[src/rtl/pc_defs.sv]
// Shared definitions for the program counter unit: FSM encoding, instruction size
// and the default reset address.
package pc_defs;

  typedef enum logic [1:0] {
    Boot  = 2'd0,
    Run   = 2'd1,
    Redir = 2'd2
  } pc_state_e;

  localparam int unsigned INSTR_BYTES      = 4;
  localparam logic [31:0] DEFAULT_RESET_PC = 32'h0000_0000;

  // True when an address is not on an instruction boundary.
  function automatic logic misaligned(input logic [31:0] addr);
    return (addr % INSTR_BYTES) != 0;
  endfunction

endpackage

[src/rtl/program_counter_unit_if.sv]
// Fetch-side bus of the program counter unit: adder return, redirect request,
// hazard/ready handshake and the registered fetch request.
interface program_counter_unit_if;

  logic [31:0] PCAddResult;
  logic        RedirectValid;
  logic [31:0] RedirectTarget;
  logic        Stall;
  logic        FetchReady;
  logic [31:0] PCResult;
  logic        FetchValid;
  logic        MisalignFault;

  // master: the PC unit itself; slave: the core/memory environment around it.
  modport master (
    input  PCAddResult, RedirectValid, RedirectTarget, Stall, FetchReady,
    output PCResult, FetchValid, MisalignFault
  );

  modport slave (
    output PCAddResult, RedirectValid, RedirectTarget, Stall, FetchReady,
    input  PCResult, FetchValid, MisalignFault
  );

endinterface

[src/rtl/pc_redirect_buffer.sv]
// Single-entry pending-redirect store: a valid bit and a 32-bit target.
// A write overwrites any older entry; write takes priority over clear.
module pc_redirect_buffer (
  input  logic        Clk,
  input  logic        Reset,
  input  logic        wr,
  input  logic [31:0] wr_target,
  input  logic        clr,
  output logic        valid,
  output logic [31:0] target
);

  logic        valid_q;
  logic [31:0] target_q;

  always_ff @(posedge Clk) begin
    if (Reset) begin
      valid_q  <= 1'b0;
      target_q <= 32'h0;
    end else if (wr) begin
      valid_q  <= 1'b1;
      target_q <= wr_target;
    end else if (clr) begin
      valid_q  <= 1'b0;
    end
  end

  assign valid  = valid_q;
  assign target = target_q;

endmodule

[src/rtl/program_counter_unit.sv]
// Program counter with boot/run/redirect sequencing and a pending-redirect slot.
// Optional PC_ALIGN_CHECK_EN: misaligned redirect targets are forced aligned and flagged.
module program_counter_unit
  import pc_defs::*;
#(
  parameter logic [31:0] RESET_PC = DEFAULT_RESET_PC
) (
  input logic                   Clk,
  input logic                   Reset,
  program_counter_unit_if.master bus
);

  pc_state_e   state_q, state_d;
  logic [31:0] pc_q, pc_d;
  logic        fetch_valid, accept;
  logic        pend_wr, pend_clr, pend_valid;
  logic [31:0] pend_target;
  logic        load_en;
  logic [31:0] load_raw, load_addr;
  logic        load_bad;

  assign fetch_valid = (state_q == Run);
  assign accept      = fetch_valid & bus.FetchReady;

  // A live redirect always outranks the stored one.
  assign load_raw = bus.RedirectValid ? bus.RedirectTarget : pend_target;

`ifdef PC_ALIGN_CHECK_EN
  assign load_addr = {load_raw[31:2], 2'b00};
  assign load_bad  = misaligned(load_raw);
`else
  assign load_addr = load_raw;
  assign load_bad  = 1'b0;
`endif

  pc_redirect_buffer u_redirect_buffer (
    .Clk       (Clk),
    .Reset     (Reset),
    .wr        (pend_wr),
    .wr_target (bus.RedirectTarget),
    .clr       (pend_clr),
    .valid     (pend_valid),
    .target    (pend_target)
  );

  always_comb begin
    state_d  = state_q;
    pc_d     = pc_q;
    pend_wr  = 1'b0;
    pend_clr = 1'b0;
    load_en  = 1'b0;
    unique case (state_q)
      Boot: begin
        state_d = Run;
        pend_wr = bus.RedirectValid;
      end
      Run: begin
        if (accept) begin
          if (bus.RedirectValid || (!bus.Stall && pend_valid)) begin
            load_en  = 1'b1;
            pc_d     = load_addr;
            pend_clr = 1'b1;
            state_d  = Redir;
          end else if (!bus.Stall) begin
            pc_d = bus.PCAddResult;
          end
        end else begin
          pend_wr = bus.RedirectValid;
        end
      end
      Redir: begin
        if (bus.RedirectValid) begin
          load_en = 1'b1;
          pc_d    = load_addr;
        end else begin
          state_d = Run;
        end
      end
      default: state_d = Boot;
    endcase
  end

  always_ff @(posedge Clk) begin
    if (Reset) begin
      state_q <= Boot;
      pc_q    <= RESET_PC;
    end else begin
      state_q <= state_d;
      pc_q    <= pc_d;
    end
  end

`ifdef PC_ALIGN_CHECK_EN
  logic fault_q;

  always_ff @(posedge Clk) begin
    if (Reset) begin
      fault_q <= 1'b0;
    end else if (load_en && load_bad) begin
      fault_q <= 1'b1;
    end
  end

  assign bus.MisalignFault = fault_q;
`else
  assign bus.MisalignFault = 1'b0;
`endif

  assign bus.PCResult   = pc_q;
  assign bus.FetchValid = fetch_valid;

endmodule

[src/flat_wrapper.sv]
// flat-port wrapper written by rule: the top's interface ports become plain ports
module program_counter_unit_flat import pc_defs::*;
#(
  parameter logic [31:0] RESET_PC = DEFAULT_RESET_PC
)
  (Clk, Reset, bus_PCAddResult, bus_RedirectValid, bus_RedirectTarget, bus_Stall, bus_FetchReady, bus_PCResult, bus_FetchValid, bus_MisalignFault);
  program_counter_unit_if bus_i ();
  input logic Clk;
  input logic Reset;
  input wire logic [$bits(bus_i.PCAddResult)-1:0] bus_PCAddResult;
  input wire logic [$bits(bus_i.RedirectValid)-1:0] bus_RedirectValid;
  input wire logic [$bits(bus_i.RedirectTarget)-1:0] bus_RedirectTarget;
  input wire logic [$bits(bus_i.Stall)-1:0] bus_Stall;
  input wire logic [$bits(bus_i.FetchReady)-1:0] bus_FetchReady;
  output wire logic [$bits(bus_i.PCResult)-1:0] bus_PCResult;
  output wire logic [$bits(bus_i.FetchValid)-1:0] bus_FetchValid;
  output wire logic [$bits(bus_i.MisalignFault)-1:0] bus_MisalignFault;
  assign bus_i.PCAddResult = bus_PCAddResult;
  assign bus_i.RedirectValid = bus_RedirectValid;
  assign bus_i.RedirectTarget = bus_RedirectTarget;
  assign bus_i.Stall = bus_Stall;
  assign bus_i.FetchReady = bus_FetchReady;
  assign bus_PCResult = bus_i.PCResult;
  assign bus_FetchValid = bus_i.FetchValid;
  assign bus_MisalignFault = bus_i.MisalignFault;
  program_counter_unit #(.RESET_PC(RESET_PC)) u_core (.Clk(Clk), .Reset(Reset), .bus(bus_i));
endmodule
[config.mk]
export PLATFORM = ihp-sg13g2
export DESIGN_NAME = program_counter_unit_flat
export DESIGN_NICKNAME = d
export VERILOG_FILES = /design/src/rtl/pc_defs.sv /design/src/rtl/program_counter_unit_if.sv /design/src/rtl/pc_redirect_buffer.sv /design/src/rtl/program_counter_unit.sv /design/src/flat_wrapper.sv
export SDC_FILE = /design/constraint.sdc
export NUM_CORES = 1
export LEC_CHECK = 0
export BUFFER_PORTS_ARGS = -buffer_cell sg13g2_buf_2
export CAP_MARGIN = 0
export CORE_MARGIN = 22
export CORE_UTILIZATION = 51
export CTS_BUF_LIST = sg13g2_buf_4 sg13g2_buf_8
export CTS_CLUSTER_DIAMETER = 30
export DETAILED_ROUTE_END_ITERATION = 16
export PLACE_DENSITY = 0.82
export SLEW_MARGIN = 15
export SYNTH_ARGS = -nofsm -noshare
export SYNTH_HDL_FRONTEND = slang
export SYNTH_HIERARCHICAL = 1
export SYNTH_SLANG_ARGS = --single-unit
[constraint.sdc]
create_clock -name Clk -period 1 [get_ports Clk]
set_input_delay 0 -clock Clk [delete_from_list [all_inputs] [get_ports Clk]]
set_output_delay 0 -clock Clk [all_outputs]
set_load 0.02 [all_outputs]
[ihp-sg13g2_excerpts/config.mk]
# Some lines of ihp-sg13g2/config.mk
# A value set with ?= is a default, which the design's own settings replace.
export DONT_USE_CELLS += \
sg13g2_lgcp_1 \
sg13g2_sighold \
sg13g2_slgcp_1 \
sg13g2_dfrbp_2
export CORE_MARGIN ?= 17.5
export PLACE_DENSITY ?= 0.65
export MIN_ROUTING_LAYER    ?= Metal2
export MAX_ROUTING_LAYER    ?= Metal5
[ihp-sg13g2_excerpts/tech.lef]
# Some lines of ihp-sg13g2/lef/sg13g2_tech.lef
LAYER Metal1
  TYPE ROUTING ;
  DIRECTION HORIZONTAL ;
  PITCH 0.42 ;
  WIDTH 0.16 ;
END Metal1
LAYER Metal2
  TYPE ROUTING ;
  DIRECTION VERTICAL ;
  PITCH 0.48 ;
  WIDTH 0.20 ;
END Metal2
LAYER Metal3
  TYPE ROUTING ;
  DIRECTION HORIZONTAL ;
  PITCH 0.42 ;
  WIDTH 0.20 ;
END Metal3
LAYER Metal4
  TYPE ROUTING ;
  DIRECTION VERTICAL ;
  PITCH 0.48 ;
  WIDTH 0.20 ;
END Metal4
LAYER Metal5
  TYPE ROUTING ;
  DIRECTION HORIZONTAL ;
  PITCH 0.42 ;
  WIDTH 0.20 ;
END Metal5
# Some lines of ihp-sg13g2/lef/sg13g2_stdcell.lef
SITE CoreSite
  CLASS CORE ;
  SIZE 0.48 BY 3.78 ;
END CoreSite
[ihp-sg13g2_excerpts/setRC.tcl]
# Some lines of ihp-sg13g2/setRC.tcl
# Resistance in kohm and capacitance in pF, per um of wire. Final timing uses extracted values instead.
set_layer_rc -layer Metal2 -resistance 2.53519E-03 -capacitance 1.69121E-04
set_layer_rc -layer Metal3 -resistance 1.54329E-03 -capacitance 1.82832E-04
set_layer_rc -layer Metal4 -resistance 6.31424E-04 -capacitance 1.66454E-04
set_layer_rc -layer Metal5 -resistance 6.84051E-04 -capacitance 8.57431E-05
set_wire_rc -signal -resistance 2.07259E-03 -capacitance 1.73072E-04
set_wire_rc -clock -resistance 2.48603E-03 -capacitance 1.44812E-04
[ihp-sg13g2_excerpts/cells.lib]
/* An excerpt, not the whole library; the values are those that the flow read. It holds, for a
   selection of cell families, the type with the most total area after synthesis (run 1). It also
   covers part of the worst setup path after layout (run 1). Delay tables are given for some arcs of
   that path. Further tables are examples, with their first few index points only. Everything else
   is left out. */
/* ihp-sg13g2/lib/sg13g2_stdcell_typ_1p20V_25C.lib */
library (sg13g2_stdcell_typ_1p20V_25C) {
  delay_model : table_lookup;
  capacitive_load_unit (1,pf);
  leakage_power_unit : "1pW";
  time_unit : "1ns";
  voltage_unit : "1V";
  input_threshold_pct_fall : 50;
  input_threshold_pct_rise : 50;
  nom_temperature : 25;
  nom_voltage : 1.2;
  output_threshold_pct_fall : 50;
  output_threshold_pct_rise : 50;
  slew_lower_threshold_pct_fall : 20;
  slew_lower_threshold_pct_rise : 20;
  slew_upper_threshold_pct_fall : 80;
  slew_upper_threshold_pct_rise : 80;
  operating_conditions (sg13g2_stdcell_typ_1p20V_25C) {
    process : 1;
    temperature : 25;
    voltage : 1.2;
  }
  lu_table_template (TIMING_DELAY_7x7ds1) {
    variable_1 : input_net_transition;
    variable_2 : total_output_net_capacitance;
  }
  power_lut_template (passive_POWER_7x1ds1) {
    variable_1 : input_transition_time;
  }
  cell (sg13g2_a21oi_1) {
    area : 9.072;
    cell_leakage_power : 114.477;
    pin (Y) {
      direction : "output";
      function : "!((A1*A2)+B1)";
    }
    pin (A1) {
      direction : "input";
      capacitance : 0.00301392;
    }
    pin (A2) {
      direction : "input";
      capacitance : 0.00304949;
    }
    pin (B1) {
      direction : "input";
      capacitance : 0.00287829;
    }
  }
  cell (sg13g2_dfrbpq_1) {
    area : 48.9888;
    cell_leakage_power : 510.516;
    pin (Q) {
      direction : "output";
      function : "IQ";
    }
    pin (CLK) {
      direction : "input";
      capacitance : 0.00276968;
      internal_power () {
        rise_power (passive_POWER_7x1ds1) {
          index_1 ("0.0186, 0.0966, 0.174");
          values ( \
            "0.0110468, 0.0106605, 0.0106869" \
          );
        }
      }
    }
    pin (D) {
      direction : "input";
      capacitance : 0.00141962;
    }
    pin (RESET_B) {
      direction : "input";
      capacitance : 0.00508666;
    }
    ff (IQ,IQN) {
      clear : "RESET_B'";
      clocked_on : "CLK";
      next_state : "D";
    }
  }
  cell (sg13g2_dfrbpq_2) {
    area : 50.8032;
    pin (Q) {
      direction : "output";
      function : "IQ";
      timing () {
        related_pin : "CLK";
        timing_sense : non_unate;
        timing_type : rising_edge;
        cell_fall (TIMING_DELAY_7x7ds1) {
          index_1 ("0.0186, 0.0966, 0.174, 0.3294, 0.6408, 1.263, 2.5074");
          index_2 ("0.001, 0.0468, 0.078, 0.1296, 0.216, 0.36, 0.6");
          values ( \
            "0.166796, 0.229169, 0.264228, 0.321604, 0.417295, 0.576601, 0.841756", \
            "0.204373, 0.266674, 0.301771, 0.359087, 0.454836, 0.614001, 0.879566", \
            "0.229688, 0.291984, 0.327085, 0.384473, 0.480137, 0.639458, 0.904642", \
            "0.266348, 0.328652, 0.363775, 0.42114, 0.516847, 0.676008, 0.941281", \
            "0.317347, 0.379652, 0.414753, 0.472102, 0.567793, 0.727, 0.992259", \
            "0.386113, 0.448498, 0.483598, 0.540978, 0.636648, 0.795895, 1.06114", \
            "0.47277, 0.535037, 0.570129, 0.627507, 0.723248, 0.882508, 1.14765" \
          );
        }
      }
    }
    pin (CLK) {
      direction : "input";
      capacitance : 0.00277906;
    }
    pin (D) {
      direction : "input";
      capacitance : 0.00142328;
    }
    pin (RESET_B) {
      direction : "input";
      capacitance : 0.00513072;
    }
    ff (IQ,IQN) {
      clear : "RESET_B'";
      clocked_on : "CLK";
      next_state : "D";
    }
  }
  cell (sg13g2_inv_1) {
    area : 5.4432;
    cell_leakage_power : 63.0032;
    pin (Y) {
      direction : "output";
      function : "!(A)";
    }
    pin (A) {
      direction : "input";
      capacitance : 0.00286745;
    }
  }
  cell (sg13g2_mux2_1) {
    area : 18.144;
    cell_leakage_power : 246.339;
    pin (X) {
      direction : "output";
      function : "(!S*A0)+(S*A1)";
    }
    pin (A0) {
      direction : "input";
      capacitance : 0.00278055;
    }
    pin (A1) {
      direction : "input";
      capacitance : 0.00288461;
    }
    pin (S) {
      direction : "input";
      capacitance : 0.00505031;
    }
  }
  cell (sg13g2_nand3b_1) {
    area : 12.7008;
    pin (Y) {
      direction : "output";
      function : "!(!A_N*B*C)";
      timing () {
        related_pin : "A_N";
        timing_sense : positive_unate;
        timing_type : combinational;
        cell_fall (TIMING_DELAY_7x7ds1) {
          index_1 ("0.0186, 0.0966, 0.174, 0.3294, 0.6408, 1.263, 2.5074");
          index_2 ("0.001, 0.0234, 0.039, 0.0648, 0.108, 0.18, 0.3");
          values ( \
            "0.0761481, 0.214057, 0.307378, 0.461502, 0.71923, 1.14883, 1.86472", \
            "0.107709, 0.245637, 0.339225, 0.493611, 0.751407, 1.18122, 1.89755", \
            "0.127132, 0.265134, 0.35891, 0.513288, 0.772956, 1.2013, 1.91731", \
            "0.155041, 0.292877, 0.386609, 0.541097, 0.799201, 1.22905, 1.94541", \
            "0.192686, 0.330485, 0.424028, 0.578499, 0.836764, 1.26663, 1.98261", \
            "0.239366, 0.381156, 0.473999, 0.627672, 0.88559, 1.31557, 2.03175", \
            "0.293573, 0.447047, 0.540555, 0.693723, 0.950757, 1.38022, 2.09688" \
          );
        }
      }
    }
    pin (A_N) {
      direction : "input";
      capacitance : 0.00222256;
    }
    pin (B) {
      direction : "input";
      capacitance : 0.00297309;
    }
    pin (C) {
      direction : "input";
      capacitance : 0.00298984;
    }
  }
  cell (sg13g2_o21ai_1) {
    area : 9.072;
    pin (Y) {
      direction : "output";
      function : "!((A1+A2)*B1)";
      timing () {
        related_pin : "A1";
        timing_sense : negative_unate;
        timing_type : combinational;
        cell_rise (TIMING_DELAY_7x7ds1) {
          index_1 ("0.0186, 0.0966, 0.174, 0.3294, 0.6408, 1.263, 2.5074");
          index_2 ("0.001, 0.0234, 0.039, 0.0648, 0.108, 0.18, 0.3");
          values ( \
            "0.0668415, 0.223627, 0.330984, 0.508018, 0.804765, 1.29807, 2.12143", \
            "0.0953483, 0.256032, 0.363672, 0.540956, 0.837477, 1.33134, 2.15476", \
            "0.113884, 0.283765, 0.391799, 0.569293, 0.86581, 1.36012, 2.18272", \
            "0.14018, 0.334521, 0.447091, 0.626565, 0.923634, 1.41808, 2.24234", \
            "0.177062, 0.419033, 0.545726, 0.737104, 1.04045, 1.5361, 2.35958", \
            "0.230108, 0.545586, 0.69841, 0.92049, 1.25197, 1.76604, 2.59242", \
            "0.311662, 0.729801, 0.929623, 1.20332, 1.59581, 2.17108, 3.04503" \
          );
        }
      }
    }
    pin (A1) {
      direction : "input";
      capacitance : 0.00337155;
    }
    pin (A2) {
      direction : "input";
      capacitance : 0.0033406;
    }
    pin (B1) {
      direction : "input";
      capacitance : 0.00320963;
    }
  }
  cell (sg13g2_or3_1) {
    area : 12.7008;
    cell_leakage_power : 121.923;
    pin (X) {
      direction : "output";
      function : "(A+B+C)";
    }
    pin (A) {
      direction : "input";
      capacitance : 0.00259423;
    }
    pin (B) {
      direction : "input";
      capacitance : 0.00252763;
    }
    pin (C) {
      direction : "input";
      capacitance : 0.00240308;
    }
  }
}
; ---- Cells and area after synthesis (run 1), for the excerpt's cell types
[synth_cells_by_type]
columns = lib_cell, n, area_um2
row1 = dfrbpq_1, 67, 3282.2
row2 = mux2_1, 32, 580.6
row3 = a21oi_1, 46, 417.3
row4 = or3_1, 32, 406.4
row5 = inv_1, 66, 359.3
row6 = o21ai_1, 34, 308.4
row7 = nand3b_1, 2, 25.4
row8 = types not in the excerpt (18), 167, 1711.0
row9 = total, 446, 7090.7

; ---- Cell delays on the worst setup path of the routed design (run 1)
; Extracted parasitics: loads include the wires, and delays are computed at the effective capacitance, not at the whole load.
[layout_launch]
path_kind = register to register
launch_clk_at_ns = 0.3353
[layout_arcs]
columns = lib_cell, arc, edge_in_out, input_wire_delay_ns, input_slew_ns, fanout, load_pF, cell_delay_ns, t_out_ns
row1 = dfrbpq_2, CLK -> Q, rise -> fall, 0.0000, 0.0339, 4, 0.0172, 0.1961, 0.5314
row2 = nand3b_1, A_N -> Y, fall -> fall, 0.0001, 0.0391, 2, 0.0076, 0.1251, 0.6566
row3 = o21ai_1, A1 -> Y, fall -> rise, 0.0001, 0.0876, 2, 0.0072, 0.1367, 0.7934
row4 = nand2b_1, B -> Y, rise -> fall, 0.0000, 0.1075, 1, 0.0062, 0.0886, 0.8821
row5 = buf_4, A -> X, fall -> fall, 0.0001, 0.0566, 2, 0.0237, 0.0964, 0.9786
row6 = buf_8, A -> X, fall -> fall, 0.0002, 0.0329, 4, 0.0229, 0.0776, 1.0563
row7 = buf_4, A -> X, fall -> fall, 0.0000, 0.0242, 8, 0.0390, 0.0911, 1.1474
row8 = o21ai_1, A1 -> Y, fall -> rise, 0.0006, 0.0432, 1, 0.0051, 0.1046, 1.2525
[layout_path_end]
arrival_ns = 1.2526
required_ns = 1.2109
setup_slack_ns = -0.0417

==> out/qor.csv, run 1 <==
metric,value,unit
worst setup margin,-41.73,ps
"Clk Latency, worst-skew pair",340,ps
CTS HTree Levels,4,
DRT antenna net count,0,
gr ovfl total,0,
status,"complete, but fails checks",
TAP cells,0,
first-pass GRT wire length,27610,µm
die area,0.02621,mm²
CTS tree,built,
Total Power,7.003,mW
R2R Setup Slk,-40,ps
Setup CP Type,reg -> reg,
dominant cells by area after synthesis,"dfrbpq_1 (46%), mux2_1 (8.2%), a21oi_1 (5.9%)",
worst path cell trace,nand3b_1 > o21ai_1 > nand2b_1 > buf_4 > buf_8 > buf_4 > o21ai_1,
CP max-delay cell,dfrbpq_2,
VDD IR-drop max,8.952,mV
Synth Cell Area,0.007091,mm²
GP Congestion,0.5342,
Max Cap Violations,0,
Crit path depth,7,
RSZ-0062 raised after global routing,yes,
IO buf count,101,
"commonest non-fill, non-tap cell in the layout",buf_2,
# setup viols final,41,
Final period util,104.2,%
XOR/XNOR Fraction of Synth Area,0,%
Routed WL,18080,µm
Leakage Power,306.9,nW
post-synthesis compound-gate area fraction,14.53,%
iteration-0 DRC count of the detailed router,273,
Least-Margin Pin Slew,200.1,ps
FF-to-FF Start,u_core/state_q[1]$_SDFFE_PP0P_,
per-cell routed wire length,24.30,µm
share of cells above drive strength 1,25.13,%
Synth cell types,25,
dpl hpwl,11690,µm
WL Metal3,7293,µm
Max Slew Vio Count,0,
R2R depth,7,
initial antenna violation count,0,
TritonRoute pass-1 iters,4,
simple-gate share of the synthesized area,19.09,%
post-synth top area share,46.29,%
CP arrival,1250,ps
Max clock buf depth,2,
DR DRC count,0,
clk sinks,67,
vias in the first global route,4134,
Die Ht,161.9,µm
buffers plus inverters on the worst setup path,3,
Num CTS Buffers,17,
"area leader, netlist",dfrbpq_1,
Fmax achieved,0.9599,GHz
register area share after synthesis,46.29,%
Critical Path Source Type,flop,
"Largest delay share family, worst path",buffers and inverters,
CP Max Fanout,8,
Setup crit start,u_core/state_q[1]$_SDFFE_PP0P_,
largest net degree at the start of global routing,17,
Synth Instances,446,
wl on Metal2,9510,µm
failing checks,"max-fanout violations, negative setup slack",
I/O pins,103,
DP Area,0.008611,mm²
Finished Cell Area,0.01042,mm²
post-synthesis mux area share,8.188,%
Root Driver,buf_4,
Site Rows,31,
minimum clock period,1042,ps
Hold WS,170.5,ps
core footprint,0.01378,mm²
pre-CTS WS,-72.15,ps
# nets final,802,
"slowest stage delay, CP",200,ps
Power Density,672.1,mW/mm²
die span in x,161.9,µm
Area Overhead vs Synth,46.95,%
Via Count,4041,
Initial Util,51.45,%
#FFs+latches synth,67,
Rel. slew slack,92.02,%
main combinational cell family by area after synthesis,simple AND/OR/NAND/NOR gates,
yosys warns,5,
Tightest Hold Check Type,in -> reg,
clk slew on worst S/H paths,40,ps
CP Capture Type,flop,
vias per cell,5.431,
Metal4 Wirelength,1273,µm
worst endpoint required time,1210,ps
max-fanout violation count,1,
Worst Clk Skew,7.971,ps
Post-Syn Area per Cell,15.90,µm²
"commonest non-fill, non-tap cells in the layout","buf_2 (119), inv_1 (78), dlygate4sd3_1 (68)",
CP Capture Point,u_core/bus.PCResult[9]$_SDFFE_PP0P_,
worst r2r dst,u_core/bus.PCResult[9]$_SDFFE_PP0P_,
Final Hold Fails,0,
Antenna Cells,0,
total track usage,9.346,%
stage by stage:
| stage | std cells | TNS (ps) | util, % |
|---|---|---|---|
| 3_5_place_dp | 636 | -1603 | 62.49 |
| 4_1_cts | 740 | -3.148 | 74.81 |
| 2_1_floorplan | 511 | 0 | - |
| 5_1_grt | 744 | -3502 | 75.62 |
| 3_3_place_gp | 636 | -110.1 | 62.49 |
| 6_report | 744 | -757.8 | 75.62 |
logic make-up (layout without fill, tap and decap cells):
family / Yosys count / after routing
AOI/OAI and AO/OA: 101 / 101
buffers and inverters: 101 / 334
DFF: 67 / 67
other: 3 / 68
muxes: 32 / 32
and+or+nand+nor: 142 / 142
worst min path at each step:
stage,start,end,slack (ps),cells after the start
global route,bus_FetchReady,u_core/state_q[1]$_SDFFE_PP0P_,160,6
global placement,bus_RedirectTarget[28],u_core/u_redirect_buffer/target[28]$_SDFFE_PP0P_,180,3
detailed placement,bus_RedirectTarget[27],u_core/u_redirect_buffer/target[27]$_SDFFE_PP0P_,190,3
floorplan,bus_RedirectTarget[29],u_core/u_redirect_buffer/target[29]$_SDFFE_PP0P_,100,2
CTS,bus_FetchReady,u_core/state_q[1]$_SDFFE_PP0P_,20,5
finish,bus_FetchReady,u_core/state_q[1]$_SDFFE_PP0P_,170,6
cells in the mapped netlist (all sizes together):
| cell type | number |
|---|---|
| a21oi | 66 |
| a221oi | 1 |
| and2 | 33 |
| and3 | 1 |
| buf | 34 |
| dfrbpq | 67 |
| inv | 67 |
| mux2 | 32 |
| nand2 | 33 |
| nand2b | 36 |
| nand3 | 1 |
| nand3b | 2 |
| nor2 | 1 |
| nor2b | 2 |
| o21ai | 34 |
| or2 | 1 |
| or3 | 32 |
| tiehi | 2 |
| tielo | 1 |
tightest hold or removal path, stage by stage:
cell and delay (ps):
buf_2 70, nand3b_1 50, buf_1 80, buf_1 80
buf_1 110, a221oi_1 80
registers in the layout (all words and copies together), names as in the netlist:
name,count
u_core/state_q,2
u_core/u_redirect_buffer/valid,1
u_core/bus.PCResult,32
u_core/u_redirect_buffer/target,32
layout make-up:
class / count / area [µm²]
multi-input cells: 275 / 2987
flip-flops and latches: 67 / 3286
fillers: 548 / 3360
clock buffers: 17 / 391.9
tie cells: 68 / 493.5
repair buffers: 237 / 2823
clock inverters: 13 / 70.76
inverters: 67 / 368.3
per-layer routing:
layer / part of all wire [%] / track usage [%]
Metal5: 0 / 0
Metal4: 7.0 / 0.5934
Metal3: 40 / 13.58
Metal2: 53 / 24.64
where the power goes:
group | switching (mW) | internal (mW)
Clock | 0.819 | 1.25
Combinational | 0.478 | 0.599
Sequential | 0.0534 | 3.81
repair_timing:
item	CTS	global route
endpoints found under the setup margin	32	56
pin swaps	4	15
gates resized for setup	15	16
setup buffers	6	4
endpoints found under the hold margin	66	0
hold buffers	68	0
(Power assumes the default switching activity.)
==> run 2: changes to the inputs <==
--- a/config.mk
+++ b/config.mk
@@ -7,14 +7,17 @@
 export LEC_CHECK = 0
 export BUFFER_PORTS_ARGS = -buffer_cell sg13g2_buf_2
 export CAP_MARGIN = 0
+export CELL_PAD_IN_SITES_DETAIL_PLACEMENT = 1
+export CELL_PAD_IN_SITES_GLOBAL_PLACEMENT = 1
 export CORE_MARGIN = 22
-export CORE_UTILIZATION = 51
+export CORE_UTILIZATION = 39
 export CTS_BUF_LIST = sg13g2_buf_4 sg13g2_buf_8
 export CTS_CLUSTER_DIAMETER = 30
 export DETAILED_ROUTE_END_ITERATION = 16
-export PLACE_DENSITY = 0.82
+export PLACE_DENSITY = 0.81
 export SLEW_MARGIN = 15
 export SYNTH_ARGS = -nofsm -noshare
 export SYNTH_HDL_FRONTEND = slang
 export SYNTH_HIERARCHICAL = 1
 export SYNTH_SLANG_ARGS = --single-unit
+export TNS_END_PERCENT = 1
==> out/qor.csv, run 2 (same netlist as run 1, synthesis figures left out) <==
metric,value,unit,change
status,"complete, but fails checks",,
failing checks,"max-fanout violations, negative setup slack",,
Power Density,672.2,mW/mm²,about the same
die span in x,178.8,µm,+10%
Int Pwr,5.682,mW,+0.52%
Critical Path Source Type,flop,,
CP Capture Type,flop,,
Hold WS,125.9,ps,-44.69 ps
clk sinks,67,,unchanged
Num CTS Buffers,17,,unchanged
Via Count,3968,,-1.8%
first-pass GRT wire length,30730,µm,+11%
Site Rows,35,,+13%
worst setup margin,-188.6,ps,-146.9 ps
"commonest non-fill, non-tap cell in the layout",buf_2,,
max-fanout violation count,1,,unchanged
Leakage Power,447.3,nW,+46%
CTS tree,built,,
Final Hold Fails,0,,unchanged
vias per cell,5.348,,-1.5%
Worst Clk Skew,5.311,ps,-2.660 ps
Rel. slew slack,92.12,%,+0.098 points
largest net degree at the start of global routing,17,,unchanged
total track usage,8.859,%,-0.49 points
vias in the first global route,4276,,+3.4%
Tightest Hold Check Type,in -> reg,,
# setup viols final,33,,-20%
gr ovfl total,0,,unchanged
Least-Margin Pin Slew,197.6,ps,-2.468 ps
"commonest non-fill, non-tap cells in the layout","buf_2 (111), inv_1 (79), dlygate4sd3_1 (68)",,
Antenna Cells,0,,unchanged
Switching Fraction,19.97,%,+0.70 points
# nets final,800,,-0.25%
TritonRoute pass-1 iters,4,,unchanged
CP arrival,1390,ps,+140 ps
GP Congestion,0.5336,,-0.11%
per-cell routed wire length,28.23,µm,+16%
VDD IR-drop max,6.792,mV,-24%
Final period util,118.9,%,+15 points
Flop pwr share,54.4,%,-0.7 points
Comb power frac,15.9,%,+0.5 points
net load switching power,1.418,mW,+5.1%
I/O pins,103,,unchanged
iteration-0 DRC count of the detailed router,197,,-28%
core footprint,0.01778,mm²,+29%
Die Ht,178.8,µm,+10%
dpl hpwl,13610,µm,+16%
Initial Util,39.88,%,-12 points
Area Overhead vs Synth,48.98,%,
Setup CP Type,reg -> reg,,
Max Cap Violations,0,,unchanged
Fmax achieved,0.8413,GHz,-12%
IO buf count,101,,unchanged
Routed WL,20950,µm,+16%
DR DRC count,0,,unchanged
Root Driver,buf_4,,
Clock power frac,29.6,%,about the same
die area,0.03198,mm²,+22%
TAP cells,0,,unchanged
post-layout util,59.41,%,-16 points
CTS HTree Levels,4,,unchanged
worst endpoint required time,1200,ps,about the same
DRT antenna net count,0,,unchanged
Max Slew Vio Count,0,,unchanged
CP Max Fanout,8,,unchanged
share of cells above drive strength 1,24.93,%,-0.20 points
clk slew on worst S/H paths,40,ps,about the same
initial antenna violation count,0,,unchanged
RSZ-0062 raised after global routing,yes,,
"Clk Latency, worst-skew pair",340,ps,about the same
minimum clock period,1189,ps,+146.9 ps
Max clock buf depth,2,,unchanged
pre-CTS WS,-94.10,ps,-21.95 ps
run 2: changes by cell type in the layout (fill, tap and decap cells not counted), moves of 2 or more:
cell,previous run,this run
nand2b_1,36,33
buf_8,29,32
nand2_1,30,32
nand2b_2,0,3
buf_2,119,111
nand2_2,3,1
buf_16,0,3
run 2: cell type report:
class                           instances  area [µm²]
Tie cell                               68       493.5
Timing Repair Buffer                  235        2965
Multi-Input combinational cell        275        2990
Fill cell                            1232        7218
Clock inverter                         13       70.76
Clock buffer                           17       391.9
Sequential cell                        67        3286
Inverter                               67       366.5
run 2: path summary, 6_finish.rpt:
check,start,end,cells past startpoint,slack (ps)
worst max register to register,u_core/state_q[1]$_SDFFE_PP0P_,u_core/bus.PCResult[1]$_SDFFE_PP0P_,7,-190
worst max-delay path,u_core/state_q[1]$_SDFFE_PP0P_,u_core/bus.PCResult[1]$_SDFFE_PP0P_,7,-190
worst min register to register,u_core/u_redirect_buffer/target[12]$_SDFFE_PP0P_,u_core/u_redirect_buffer/target[12]$_SDFFE_PP0P_,2,310
worst min-delay path,bus_RedirectValid,u_core/u_redirect_buffer/target[22]$_SDFFE_PP0P_,5,130
run 2: power groups by stage:
stage	clock [mW]	sequential (mW)	combinational [mW]
floorplan	0	3.91	0.521
global placement	0	3.89	0.843
detailed placement	0	3.89	0.870
CTS	2.12	3.86	1.06
global route	2.24	3.87	1.22
finish	2.10	3.86	1.13
run 2: metal layers:
metal,track usage [%],vias up,routed length [µm]
Metal5,0,-,0
Metal4,0.2312,0,871
Metal3,12.06,107,8180
Metal2,24.74,1861,11900
Metal1,-,2000,-
run 2: repair_timing:
action / CTS / global route
resized for setup: 8 / 19
endpoints found under the hold margin: 66 / 0
hold buffers: 68 / 0
endpoints found under the setup margin: 36 / 52
setup buffers: 3 / 4
pin swaps: 4 / 26
run 2: worst max-delay path, cell delays in order (launching register included):
cell	delay, ps
dfrbpq_2	200
nand3b_1	130
o21ai_1	200
nand2b_1	140
buf_8	110
buf_16	80
buf_2	80
o21ai_1	90
run 2: stage by stage:
step,instances,power [mW],cell area (µm²),TNS [ps]
CTS,738,7.036,10390,-1531
global placement,637,4.731,8733,-510.2
detailed placement,637,4.765,8733,-1932
finish,742,7.101,10560,-4574
floorplan,511,4.436,7562,0
global route,742,7.330,10560,-6855
==> run 3: changes to the inputs <==
--- a/config.mk
+++ b/config.mk
@@ -10,11 +10,11 @@
 export CELL_PAD_IN_SITES_DETAIL_PLACEMENT = 1
 export CELL_PAD_IN_SITES_GLOBAL_PLACEMENT = 1
 export CORE_MARGIN = 22
-export CORE_UTILIZATION = 39
-export CTS_BUF_LIST = sg13g2_buf_4 sg13g2_buf_8
+export CORE_UTILIZATION = 46
+export CTS_BUF_LIST = sg13g2_buf_8 sg13g2_buf_16
 export CTS_CLUSTER_DIAMETER = 30
 export DETAILED_ROUTE_END_ITERATION = 16
-export PLACE_DENSITY = 0.81
+export PLACE_DENSITY = 0.89
 export SLEW_MARGIN = 15
 export SYNTH_ARGS = -nofsm -noshare
 export SYNTH_HDL_FRONTEND = slang
==> constraint.sdc (replaced) <==
create_clock -name Clk -period 1.5 [get_ports Clk]
set_input_delay 0 -clock Clk [delete_from_list [all_inputs] [get_ports Clk]]
set_output_delay 0 -clock Clk [all_outputs]
set_load 0.02 [all_outputs]
==> out/qor.csv, run 3 (same netlist as run 1, synthesis figures left out) <==
metric,value,unit,change
# setup viols final,0,,-100%
DP Area,0.008381,mm²,-4.0%
CP Max Fanout,8,,unchanged
worst setup margin,107.1,ps,+295.7 ps
per-cell routed wire length,31.09,µm,+10%
Finished Cell Area,0.01026,mm²,-2.8%
post-layout util,68.52,%,+9.1 points
worst path cell trace,nand3b_1 > o21ai_1 > buf_1 > buf_1 > buf_2 > or3_1 > o21ai_1,,
iteration-0 DRC count of the detailed router,274,,+39%
Site Rows,32,,-8.6%
Setup CP Type,reg -> reg,,
Max Cap Violations,0,,unchanged
Final period util,92.86,%,-26 points
R2R Setup Slk,110,ps,+300 ps
Max Slew Vio Count,0,,unchanged
IO buf count,101,,unchanged
share of cells above drive strength 1,19.86,%,-5.1 points
minimum clock period,1393,ps,+204.3 ps
FF-to-FF Start,u_core/state_q[1]$_SDFFE_PP0P_,,
Power Density,543.4,mW/mm²,-19%
die area,0.02828,mm²,-12%
TritonRoute pass-1 iters,4,,unchanged
status,"complete, but fails checks",,
DRT antenna net count,0,,unchanged
"commonest non-fill, non-tap cells in the layout","buf_2 (103), inv_1 (79), dfrbpq_1 (67), tiehi (67), dlygate4sd3_1 (65)",,
Hold WS,24.69,ps,-101.2 ps
Tightest Hold Check Type,in -> reg,,
"Clk Latency, worst-skew pair",300,ps,-40 ps
Num CTS Buffers,17,,unchanged
setup repair bufs after CTS,0,,-3
RSZ-0062 raised after global routing,no,,
Least-Margin Pin Slew,288.3,ps,+90.70 ps
Inst Count DP,625,,-1.9%
clk slew on worst S/H paths,30,ps,about the same
pre-CTS WS,193.7,ps,+287.8 ps
net load switching power,1.080,mW,-24%
vias in the first global route,4351,,+1.8%
worst endpoint required time,1670,ps,+470 ps
CTS tree,built,,
Via Count,4115,,+3.7%
# nets final,778,,-2.8%
Rel. slew slack,88.50,%,-3.6 points
Hold Startpoint,bus_PCAddResult[30],,
I/O pins,103,,unchanged
Antenna Cells,0,,unchanged
VDD IR-drop max,11.22,mV,+65%
vias per cell,5.715,,+6.9%
Max clock buf depth,2,,unchanged
setup TNS,0,ps,+4574 ps
Setup crit start,u_core/state_q[1]$_SDFFE_PP0P_,,
wl on Metal2,12590,µm,+5.8%
Area Overhead vs Synth,44.75,%,
CTS HTree Levels,4,,unchanged
Root Driver,buf_8,,
Clock power frac,41.7,%,+12 points
DR DRC count,0,,unchanged
Critical Path Source Type,flop,,
Non-Filler Instances,720,,-3.0%
Flop pwr share,46.3,%,-8.1 points
Int Pwr,4.498,mW,-21%
initial antenna violation count,0,,unchanged
first-pass GRT wire length,33310,µm,+8.4%
Switching Fraction,19.36,%,-0.61 points
CP Capture Type,flop,,
largest net degree at the start of global routing,17,,unchanged
Leakage Power,285.6,nW,-36%
Die Ht,168.2,µm,-6.0%
total track usage,10.75,%,+1.9 points
Worst Clk Skew,9.934,ps,+4.623 ps
die span in x,168.2,µm,-6.0%
CP max-delay cell,dfrbpq_1,,
Total Power,5.578,mW,-21%
Routed WL,22390,µm,+6.9%
Comb power frac,12.1,%,-3.8 points
max-fanout violation count,1,,unchanged
Cells on Worst Hold Path,4,,-1
failing checks,max-fanout violations,,
gr ovfl total,0,,unchanged
"commonest non-fill, non-tap cell in the layout",buf_2,,
Fmax achieved,0.7179,GHz,-15%
dpl hpwl,13190,µm,-3.1%
TAP cells,0,,unchanged
R2R depth,7,,unchanged
"slowest stage delay, CP",220,ps,+20 ps
clk sinks,67,,unchanged
WL Metal3,8721,µm,+6.6%
CP arrival,1570,ps,+180 ps
core footprint,0.01498,mm²,-16%
Final Hold Fails,0,,unchanged
GP Congestion,0.5204,,-2.5%
Initial Util,47.34,%,+7.5 points
Metal4 Wirelength,1072,µm,+23%
## run 3: cell count changes in the layout (fill, tap and decap cells not counted), moves of 2 or more
| cell | change |
|---|---|
| buf_8 | -31 |
| dfrbpq_2 | -2 |
| nand2b_2 | -3 |
| nand2b_1 | +3 |
| buf_16 | +13 |
| dfrbpq_1 | +2 |
| buf_2 | -8 |
| dlygate4sd3_1 | -3 |
| buf_1 | +15 |
| buf_4 | -8 |
## run 3: final timing paths
check                                                      to
max reg2reg               u_core/bus.PCResult[4]$_SDFFE_PP0P_
max                       u_core/bus.PCResult[4]$_SDFFE_PP0P_
min reg2reg  u_core/u_redirect_buffer/target[29]$_SDFFE_PP0P_
min                      u_core/bus.PCResult[30]$_SDFFE_PP0P_
## run 3: cell type report
class | count | area [µm²]
Fill cell | 1008 | 4716
Clock inverter | 13 | 70.76
Inverter | 67 | 366.5
Timing Repair Buffer | 213 | 2337
Multi-Input combinational cell | 275 | 2965
Tie cell | 68 | 493.5
Sequential cell | 67 | 3282
Clock buffer | 17 | 749.3
## run 3: power by group through the flow
| stage | Clock, mW | Sequential [mW] | Combinational (mW) |
|---|---|---|---|
| 6_report | 2.32 | 2.58 | 0.673 |
| 5_1_grt | 2.42 | 2.59 | 0.722 |
| 4_1_cts | 2.31 | 2.58 | 0.630 |
| 3_5_place_dp | 0 | 2.60 | 0.517 |
| 3_3_place_gp | 0 | 2.59 | 0.499 |
| 2_1_floorplan | 0 | 2.61 | 0.348 |
## run 3: repair_timing
item                                    CTS  global route
endpoints found under the setup margin    0             3
endpoints found under the hold margin    63             0
resized for setup                         0             1
hold buffers                             65             0
## run 3: routing by layer
metal | share of wire [%] | track usage (%) | vias to the layer above
Metal1 | - | - | 1956
Metal2 | 56 | 30.10 | 2013
Metal3 | 39 | 14.46 | 146
Metal4 | 4.8 | 0.3683 | 0
Metal5 | 0 | 0 | -
## run 3: critical path: cells and delay by family, from the launching register on
kind / cells / cell delay (ps)
simple gates: 2 / 300
flops: 1 / 220
buf+inv: 3 / 530
compound gates: 2 / 220
